--- src/rtl/audio_decimator.sv ---
// audio_decimator: block-averages DECIM signed 8-bit samples using a rounded
// reciprocal multiply, then saturates to signed 8 bits. Emits a one-cycle
// `ready` strobe per block and flags outputs spaced closer than MIN_GAP cycles.
module audio_decimator #(
    parameter int unsigned DECIM   = 12,
    parameter int unsigned RECIP   = 5461,
    parameter int unsigned MIN_GAP = 4001
) (
    input  logic              clk,
    input  logic              reset,
    input  logic              in_ready,
    input  logic signed [7:0] in_sample,
    output logic signed [7:0] x,
    output logic              ready,
    output logic              overrun
);

    localparam logic [7:0]         LastCnt = 8'(DECIM - 1);
    localparam logic [12:0]        GapMax  = 13'(MIN_GAP);
    // Zero-extended so the reciprocal always acts as a positive multiplier.
    localparam logic signed [31:0] RecipS  = 32'(RECIP);

    logic signed [15:0] acc;
    logic signed [15:0] sum;
    logic [7:0]         cnt;
    logic               s1_valid;
    logic               s2_valid;
    logic signed [31:0] prod;
    logic [12:0]        gap;

    logic signed [15:0] samp_ext;
    logic signed [31:0] rnd;
    logic signed [15:0] r;
    logic signed [7:0]  x_d;

    // Sign extension of the input and stage-2 round/saturate.
    always_comb begin
        samp_ext = $signed({{8{in_sample[7]}}, in_sample});
        rnd      = prod + 32'sd32768;
        r        = 16'(rnd >>> 16);
        if (r > 16'sd127) begin
            x_d = 8'sd127;
        end else if (r < -16'sd128) begin
            x_d = -8'sd128;
        end else begin
            x_d = r[7:0];
        end
    end

    // Accumulate samples; the block's last sample hands the sum to stage 1.
    always_ff @(posedge clk or negedge reset) begin
        if (!reset) begin
            acc      <= '0;
            cnt      <= '0;
            sum      <= '0;
            s1_valid <= 1'b0;
        end else begin
            s1_valid <= in_ready && (cnt == LastCnt);
            if (in_ready) begin
                if (cnt == LastCnt) begin
                    sum <= acc + samp_ext;
                    acc <= '0;
                    cnt <= '0;
                end else begin
                    acc <= acc + samp_ext;
                    cnt <= cnt + 8'd1;
                end
            end
        end
    end

    // Stage 1: reciprocal multiply.
    always_ff @(posedge clk or negedge reset) begin
        if (!reset) begin
            prod     <= '0;
            s2_valid <= 1'b0;
        end else begin
            s2_valid <= s1_valid;
            if (s1_valid) begin
                prod <= 32'(sum) * RecipS;
            end
        end
    end

    // Stage 2: register the saturated result and raise the output strobe.
    always_ff @(posedge clk or negedge reset) begin
        if (!reset) begin
            x     <= '0;
            ready <= 1'b0;
        end else begin
            ready <= s2_valid;
            if (s2_valid) begin
                x <= x_d;
            end
        end
    end

    // Spacing monitor: gap counts edges since the last strobe, saturating.
    always_ff @(posedge clk or negedge reset) begin
        if (!reset) begin
            gap     <= GapMax;
            overrun <= 1'b0;
        end else if (s2_valid) begin
            gap <= 13'd1;
            if (gap < GapMax) begin
                overrun <= 1'b1;
            end
        end else if (gap < GapMax) begin
            gap <= gap + 13'd1;
        end
    end

endmodule

--- config.mk ---
export PLATFORM = ihp-sg13g2
export DESIGN_NAME = audio_decimator
export DESIGN_NICKNAME = d
export VERILOG_FILES = /design/src/rtl/audio_decimator.sv
export SDC_FILE = /design/constraint.sdc
export NUM_CORES = 1
export LEC_CHECK = 0
export ABC_AREA = 1
export BUFFER_PORTS_ARGS = -buffer_cell sg13g2_buf_2
export CORE_AREA = 24 24 197 200
export DETAILED_ROUTE_END_ITERATION = 8
export DIE_AREA = 0 0 221 224
export GPL_TIMING_DRIVEN = 0
export PLACE_DENSITY = 0.72
export SYNTH_ARGS = -nofsm -noshare
export SYNTH_HDL_FRONTEND = slang
export SYNTH_SLANG_ARGS = --single-unit
--- constraint.sdc ---
create_clock -name clk -period 3.5 [get_ports clk]
set_input_delay 0.35 -clock clk [delete_from_list [all_inputs] [get_ports clk]]
set_output_delay 0.35 -clock clk [all_outputs]
set_load 0.01 [all_outputs]
# Yosys cells after proc, flatten, opt, wreduce, memory -nomap -nowiden
# Cells that the tools add are included.
[op_classes]
mul = 1
reduce_logical = 4
add_sub_neg = 4
n_lt_le_gt_ge = 3
eq_ne = 1
n_mux = 6
[ops]
columns = ["cell", "n"]
rows = [
  ["$add 32x17->32 const B", 1],
  ["$mul 16x14->30 const B", 1],
  ["$mux 13", 2],
  ["$mux 8", 3],
  ["$add 16x8->16", 1],
  ["$gt 16x8->1 const B", 1],
  ["$lt 16x8->1 const B", 1],
  ["$mux 16", 1],
  ["$add 13x1->13 const B", 1],
  ["$lt 13x12->1 const B", 1],
  ["$add 8x1->8 const B", 1],
  ["$eq 8x4->1 const B", 1],
  ["$reduce_and 2->1", 2],
  ["$reduce_bool 2->1", 1],
  ["$logic_and 1x1->1", 1],
]
[totals]
ff_bits = 97
input_bits = 11
wordCells = 29

# Depth between registers and ports, before layout
# Gate-level depths: netlist of the first run.
[depth]
ltp_word = 4
mapped_depth = 37
depth_no_buf = 35

# Least setup slack after synthesis of the first run
# Ideal clock, no wire load.
[synth_path]
path_type = "reg-to-reg"
startpoint = "reg sum[10]"
endpoint = "reg prod[24]"
setup_time_ns = 0.125
arrival_ns = 2.329
slack_ns = 1.046
t_required_ns = 3.375
path_stages_with_launch = 24
synth_period_minus_slack_ns = 2.454
cell_sequence = "dfrbpq_1 -> buf_16 -> xor2_1 -> nand2_2 -> nand2_2 -> xnor2_1 -> xnor2_1 -> xor2_1 -> xnor2_1 -> xnor2_1 -> xor2_1 -> nand2_2 -> nand2_2 -> xnor2_1 -> xnor2_1 -> nor2_1 -> inv_1 -> nor2_2 -> nand2_2 -> nand2_2 -> nand2_2 -> nand3b_1 -> xor2_1 -> a21oi_2"
[synth_between]
elab_chain_cells = 1
[synth_lines]
columns = ["element", "line", "source"]
rows = [
  ["start: declaration", "24", "logic signed [15:0] sum;"],
  ["start signal: assignment", "61", "sum <= acc + samp_ext;"],
  ["$mul 16x14->30", "80", "prod <= 32'(sum) * RecipS;"],
  ["end signal: assignment", "80", ""],
  ["end: declaration", "28", "logic signed [31:0] prod;"],
]
# No other way between the ends.
# A chain may end at the register's enable or synchronous reset.

# Final worst setup path of the first run
[layout_path]
startpoint = "reg sum[15]"
endpoint = "reg prod[23]"
# The elaborated chain is that of the path after synthesis.

==> results of run 1 <==
[stage by stage]
stage                     std cells  hold WS (ns)  area (sq um)  util, %  setup slack (ns)
final                          1532        0.2016         17740    60.34            0.3322
after global routing           1532        0.2095         17740    60.34           0.03379
after CTS                      1531        0.2029         17710    60.25            0.2805
after detailed placement       1513        0.1949         16960    57.69            0.2884
after global placement         1477        0.1966         16690    56.80            0.6731
after floorplan                1458        0.1911         16520        -             1.046
[flip-flops by register name, indices dropped and copies added (netlist names), 8 cells and up]
signal and flops:
gap 13, x 8, sum 16, cnt 8, prod 14, acc 16
[final cells by class]
cell class,instances,share of cell area [%]
multi-input combinational,1148,61.51
inverter,192,6.056
sequential,79,21.82
timing repair buffer,56,2.558
clock buffer,17,4.225
clock inverter,1,0.03069
buffer,39,3.795
[synth_stat cells (all sizes together), types with 17 or more instances]
cell type | count | share of area (%)
nand2 | 386 | 18
inv | 192 | 6.5
nor2 | 145 | 6.6
xnor2 | 125 | 11
nand3 | 120 | 6.6
a21oi | 83 | 4.9
dfrbpq | 79 | 23
o21ai | 72 | 4.0
xor2 | 57 | 5.0
nand2b | 56 | 3.1
buf | 39 | 4.1
nor2b | 32 | 1.8
nor3 | 17 | 0.93
[worst register-to-register path: cells and delay by family, from the launching register on]
family / cells / stage delay (ns)
AO/OA/AOI/OAI: 4 / 0.52
XOR/XNOR: 8 / 1.20
buffers and inverters: 6 / 0.75
flip-flops: 1 / 0.19
AND/OR/NAND/NOR: 4 / 0.39
[repair_timing]
action | 4_1_cts | 5_1_grt
resized for setup | 0 | 4
setup buffers | 0 | 1
endpoints found under the setup margin | 0 | 6
endpoints found under the hold margin | 0 | 0
[worst min-delay path by stage]
stage | startpoint | to | cells after the start
after floorplan | s2_valid$_DFF_PN0_ | ready$_DFF_PN0_ | 0
after CTS | s2_valid$_DFF_PN0_ | ready$_DFF_PN0_ | 0
after global placement | s2_valid$_DFF_PN0_ | ready$_DFF_PN0_ | 0
final | s2_valid$_DFF_PN0_ | ready$_DFF_PN0_ | 0
after detailed placement | s2_valid$_DFF_PN0_ | ready$_DFF_PN0_ | 0
after global routing | s2_valid$_DFF_PN0_ | ready$_DFF_PN0_ | 0
[logic make-up (layout without fill, tap and decap cells)]
kind of cell / after synthesis / count (layout)
flip-flops: 79 / 79
buffers and inverters: 231 / 305
XOR/XNOR: 182 / 182
AO/OA/AOI/OAI: 176 / 176
AND/OR/NAND/NOR: 790 / 790
[routing by layer]
| metal | wire length (um) | vias up |
|---|---|---|
| Metal5 | 0 | - |
| Metal4 | 1013 | 0 |
| Metal3 | 12640 | 144 |
| Metal2 | 16280 | 3886 |
| Metal1 | - | 4755 |
==> metrics.txt, run 1 <==
status=complete, but fails checks; failing checks=fanout limit; Slowest-stage cell, CP=buf_1; Most Crowded Layer GR=Metal2; WL per Instance=19.54 um; multiplexer share of the synthesized area=0%; synthesized instance count=1458; reg-to-reg startpoint=sum[15]$_DFFE_PN0P_; Avg Cell Area, Syn=11.33 sq um; f_max=315.7 MHz; GRT Metal4 Usage=0.01748%; die height=224 um; R2R Setup Slk=0.33 ns; Vias/cell=5.734; clk sinks=79; beginning of the critical path=sum[15]$_DFFE_PN0P_; Final Hold Viols=0; Die Wd=221 um; footprint of the multi-input gates=10910 sq um; Ports=21; CP arrival=3.34 ns; crit path to=prod[23]$_DFFE_PN0P_; post-layout min period=3.168 ns; placer's final routability congestion estimate=0.4868; Seq/Total Area, Yosys=23.42%; slowest stage delay, CP=0.20 ns; initial antenna violation count=0; Initial Util=56.21%; vias in the first global route=8528; clk buf depth=2; DR pass1 iterations=4; HPWL Detailed=25190 um; final slew viol count=0; most used cell, CP=xnor2_1; CTS root buffer=buf_8; Worst EP required=3.67 ns; largest family of logic cells by synthesized area=simple AND/OR/NAND/NOR gates; row count=45; grt ovf=0; pin count of the biggest net entering global routing=17; Min-Delay Path Class=flip-flop to flip-flop; nets=1544; DRT Wirelength=29930 um; Seq. cell area=3870 sq um; core area=29390 sq um; FF+latch count, synth=79; Max Clock Skew=0.003463 ns; synthesized net count=1469; # setup viols final=0; complex-gate fraction of the synthesized area=10.39%; synth warn=1; Metal2 Use GR=19.98%; crit path max fanout=8; Worst Reg-to-Reg Cells=22; # H-tree levels=4; # diodes=0; CP Launch Type=flip-flop; drt drc=0; die area=49500 sq um; port buffer count=19; Levels on crit path=22; Tot GR Track Use=8.055%; Simple-Gate Fraction of Synth Area=39.62%; commonest non-fill, non-tap cell in the layout=nand2_1; crit path capture type=flip-flop; clk slew on worst S/H paths=0.03 ns; final setup TNS=0 ns; most frequent cells in the layout=nand2_1, inv_1, nor2_1; Bufs and invs on worst path=6; Initial DRC Count=321; delay-heaviest family, CP=XOR/XNOR gates; crit path cell chain=buf_8 > buf_4 > buf_1 > inv_1 > buf_1 > buf_1 > o21ai_1 > xnor2_1 > xnor2_1 > xnor2_1 > xnor2_1 > xnor2_1 > xnor2_1 > xnor2_1 > nand2_2 > nand2_2 > nor2_2 > a21oi_1 > nand3_1 > a21oi_1 > xnor2_1 > a21oi_1; hold_buf cts=0; Tap Cells=0; most used flip-flop cell after synthesis=dfrbpq_1; period utilization=90.51%; DRT antenna net count=0; Synth Cell Area=16520 sq um; via count=8785; share of layout cells above drive strength 1=10.51%; Crit Path Category=flip-flop to flip-flop; RR Endpoint=prod[23]$_DFFE_PN0P_; Area Overhead vs Synth=7.347%; Slew HR=87.00%; CTS tree=done; Worst-Skew Late Latency=0.30 ns; RSZ-0062 raised after global routing=false; final-layout fill cell count=1674; Yosys cell types=34; number of CTS-inserted buffers=17; Worst Max-Slew Pin Slew=0.3259 ns; pins over their fanout limit=1; max cap viols=0; first-pass GRT wire length=48350 um; post-synthesis xor/xnor area fraction=15.99%; grt Metal3 use=12.87%
Power of run 1 is not shown: default switching activity piles up to over one toggle a cycle in this logic, so the estimate is an artifact.
==> inputs of run 2 (changes only) <==
- CORE_AREA: 24 24 197 200 -> 24 24 207 210
- DIE_AREA: 0 0 221 224 -> 0 0 231 234
- PLACE_DENSITY: 0.72 -> 0.66
- RECOVER_POWER: not set -> 25
==> metrics.txt, run 2 (synthesized netlist as in run 1, its figures left out) <==
period utilization=91.15% (+0.64 points); Tot GR Track Use=7.338% (-0.72 points); clk buf depth=2 (unchanged); DRT antenna net count=0 (unchanged); DRT Wirelength=30030 um (+0.34%); max cap viols=0 (unchanged); # setup viols final=0 (unchanged); number of CTS-inserted buffers=17 (unchanged); Ports=21 (unchanged); final setup TNS=0 ns (unchanged); Die Wd=231 um (+4.5%); most frequent cells in the layout=nand2_1, inv_1, nor2_1; crit path capture type=flip-flop; first-pass GRT wire length=48070 um (-0.58%); RSZ-0062 raised after global routing=false; nets=1542 (-0.13%); port buffer count=19 (unchanged); Area Overhead vs Synth=7.094%; grt ovf=0 (unchanged); Worst Max-Slew Pin Slew=0.3211 ns (-0.004816 ns); status=complete, but fails checks; Worst-Skew Late Latency=0.30 ns (about the same); CTS tree=done; die height=234 um (+4.5%); core area=33180 sq um (+13%); CP Launch Type=flip-flop; via count=8680 (-1.2%); CP arrival=3.36 ns (+0.02 ns); f_max=313.5 MHz (-0.70%); pins over their fanout limit=1 (unchanged); WL per Instance=19.63 um (+0.47%); final slew viol count=0 (unchanged); final-layout fill cell count=1991 (+19%); pin count of the biggest net entering global routing=17 (unchanged); Crit Path Category=flip-flop to flip-flop; commonest non-fill, non-tap cell in the layout=nand2_1; Min-Delay Path Class=flip-flop to flip-flop; row count=48 (+6.7%); # H-tree levels=4 (unchanged); failing checks=fanout limit; footprint of the multi-input gates=10910 sq um (unchanged); placer's final routability congestion estimate=0.4809 (-1.2%); initial antenna violation count=0 (unchanged); Initial Util=49.79% (-6.4 points); HPWL Detailed=25020 um (-0.67%); Max Clock Skew=0.004691 ns (+0.001228 ns); DR pass1 iterations=4 (unchanged); drt drc=0 (unchanged); Tap Cells=0 (unchanged); crit path max fanout=8 (unchanged); # diodes=0 (unchanged); Initial DRC Count=307 (-4.4%); Slew HR=87.19% (+0.19 points); clk sinks=79 (unchanged); Seq. cell area=3870 sq um (unchanged); Vias/cell=5.673 (-1.1%); Final Hold Viols=0 (unchanged); vias in the first global route=8484 (-0.52%); clk slew on worst S/H paths=0.03 ns (about the same); die area=54050 sq um (+9.2%); share of layout cells above drive strength 1=9.739% (-0.77 points); post-layout min period=3.190 ns (+0.02233 ns); Worst EP required=3.67 ns (about the same); Regs by FF count=acc: 16 flops, sum: 16 flops, prod: 14 flops; CTS root buffer=buf_8
## run 2: worst max-delay path, stage by stage (launching register included)
cell      delay (ns)
dfrbpq_1        0.22
buf_16          0.09
buf_1           0.24
xor2_1          0.24
nand2_2         0.13
nand2_2         0.07
xnor2_1         0.10
xnor2_1         0.13
xor2_1          0.20
xnor2_1         0.17
xnor2_1         0.16
xor2_1          0.18
nand2_2         0.07
nand2_2         0.04
xnor2_1         0.16
xnor2_1         0.20
nor2_2          0.08
nand2_2         0.05
nand2b_1        0.07
nand3_1         0.13
a21oi_1         0.16
xnor2_1         0.12
a21oi_1         0.07
## run 2: area by class of cell
type / instances / share of cell area (%)
inverter: 192 / 6.071
buffer: 39 / 3.804
clock inverter: 1 / 0.03076
timing repair buffer: 54 / 2.328
sequential: 79 / 21.87
multi-input combinational: 1148 / 61.66
clock buffer: 17 / 4.235
## run 2: through the flow
stage / std cells / instance area [sq um] / hold WS (ns) / setup WS [ns] / util (%)
after floorplan: 1458 / 16520 / 0.1911 / 1.046 / -
after global routing: 1530 / 17690 / 0.2176 / 0.01468 / 53.32
after CTS: 1530 / 17700 / 0.2095 / 0.2235 / 53.35
after global placement: 1477 / 16690 / 0.2015 / 0.6047 / 50.31
final: 1530 / 17690 / 0.2064 / 0.3098 / 53.32
after detailed placement: 1512 / 16950 / 0.2019 / 0.2478 / 51.08
## run 2: repair_timing
action | in CTS | in global routing
setup buffers | 0 | 0
hold buffers | 0 | 0
setup endpoints to repair | 0 | 7
gates resized for setup | 0 | 4
## run 2: path summary, 6_finish.rpt
| path | slack (ns) | depth (start not counted) | start | endpoint |
|---|---|---|---|---|
| worst max register to register | 0.31 | 22 | sum[10]$_DFFE_PN0P_ | prod[23]$_DFFE_PN0P_ |
| worst min-delay path | 0.21 | 0 | s2_valid$_DFF_PN0_ | ready$_DFF_PN0_ |
| max in group asynchronous | 2.42 | 4 | reset | acc[4]$_DFFE_PN0P_ |
| worst min register to register | 0.21 | 0 | s2_valid$_DFF_PN0_ | ready$_DFF_PN0_ |
| min in group asynchronous | 0.51 | 2 | reset | sum[7]$_DFFE_PN0P_ |
| worst max-delay path | 0.31 | 22 | sum[10]$_DFFE_PN0P_ | prod[23]$_DFFE_PN0P_ |
## run 2: layer usage
layer	vias up	track usage (%)	routed length [um]
Metal1	4767	-	-
Metal2	3804	17.93	16060
Metal3	109	11.97	13110
Metal4	0	0.1131	852
Metal5	-	0	0
Power of run 2 is left out for the same reason.
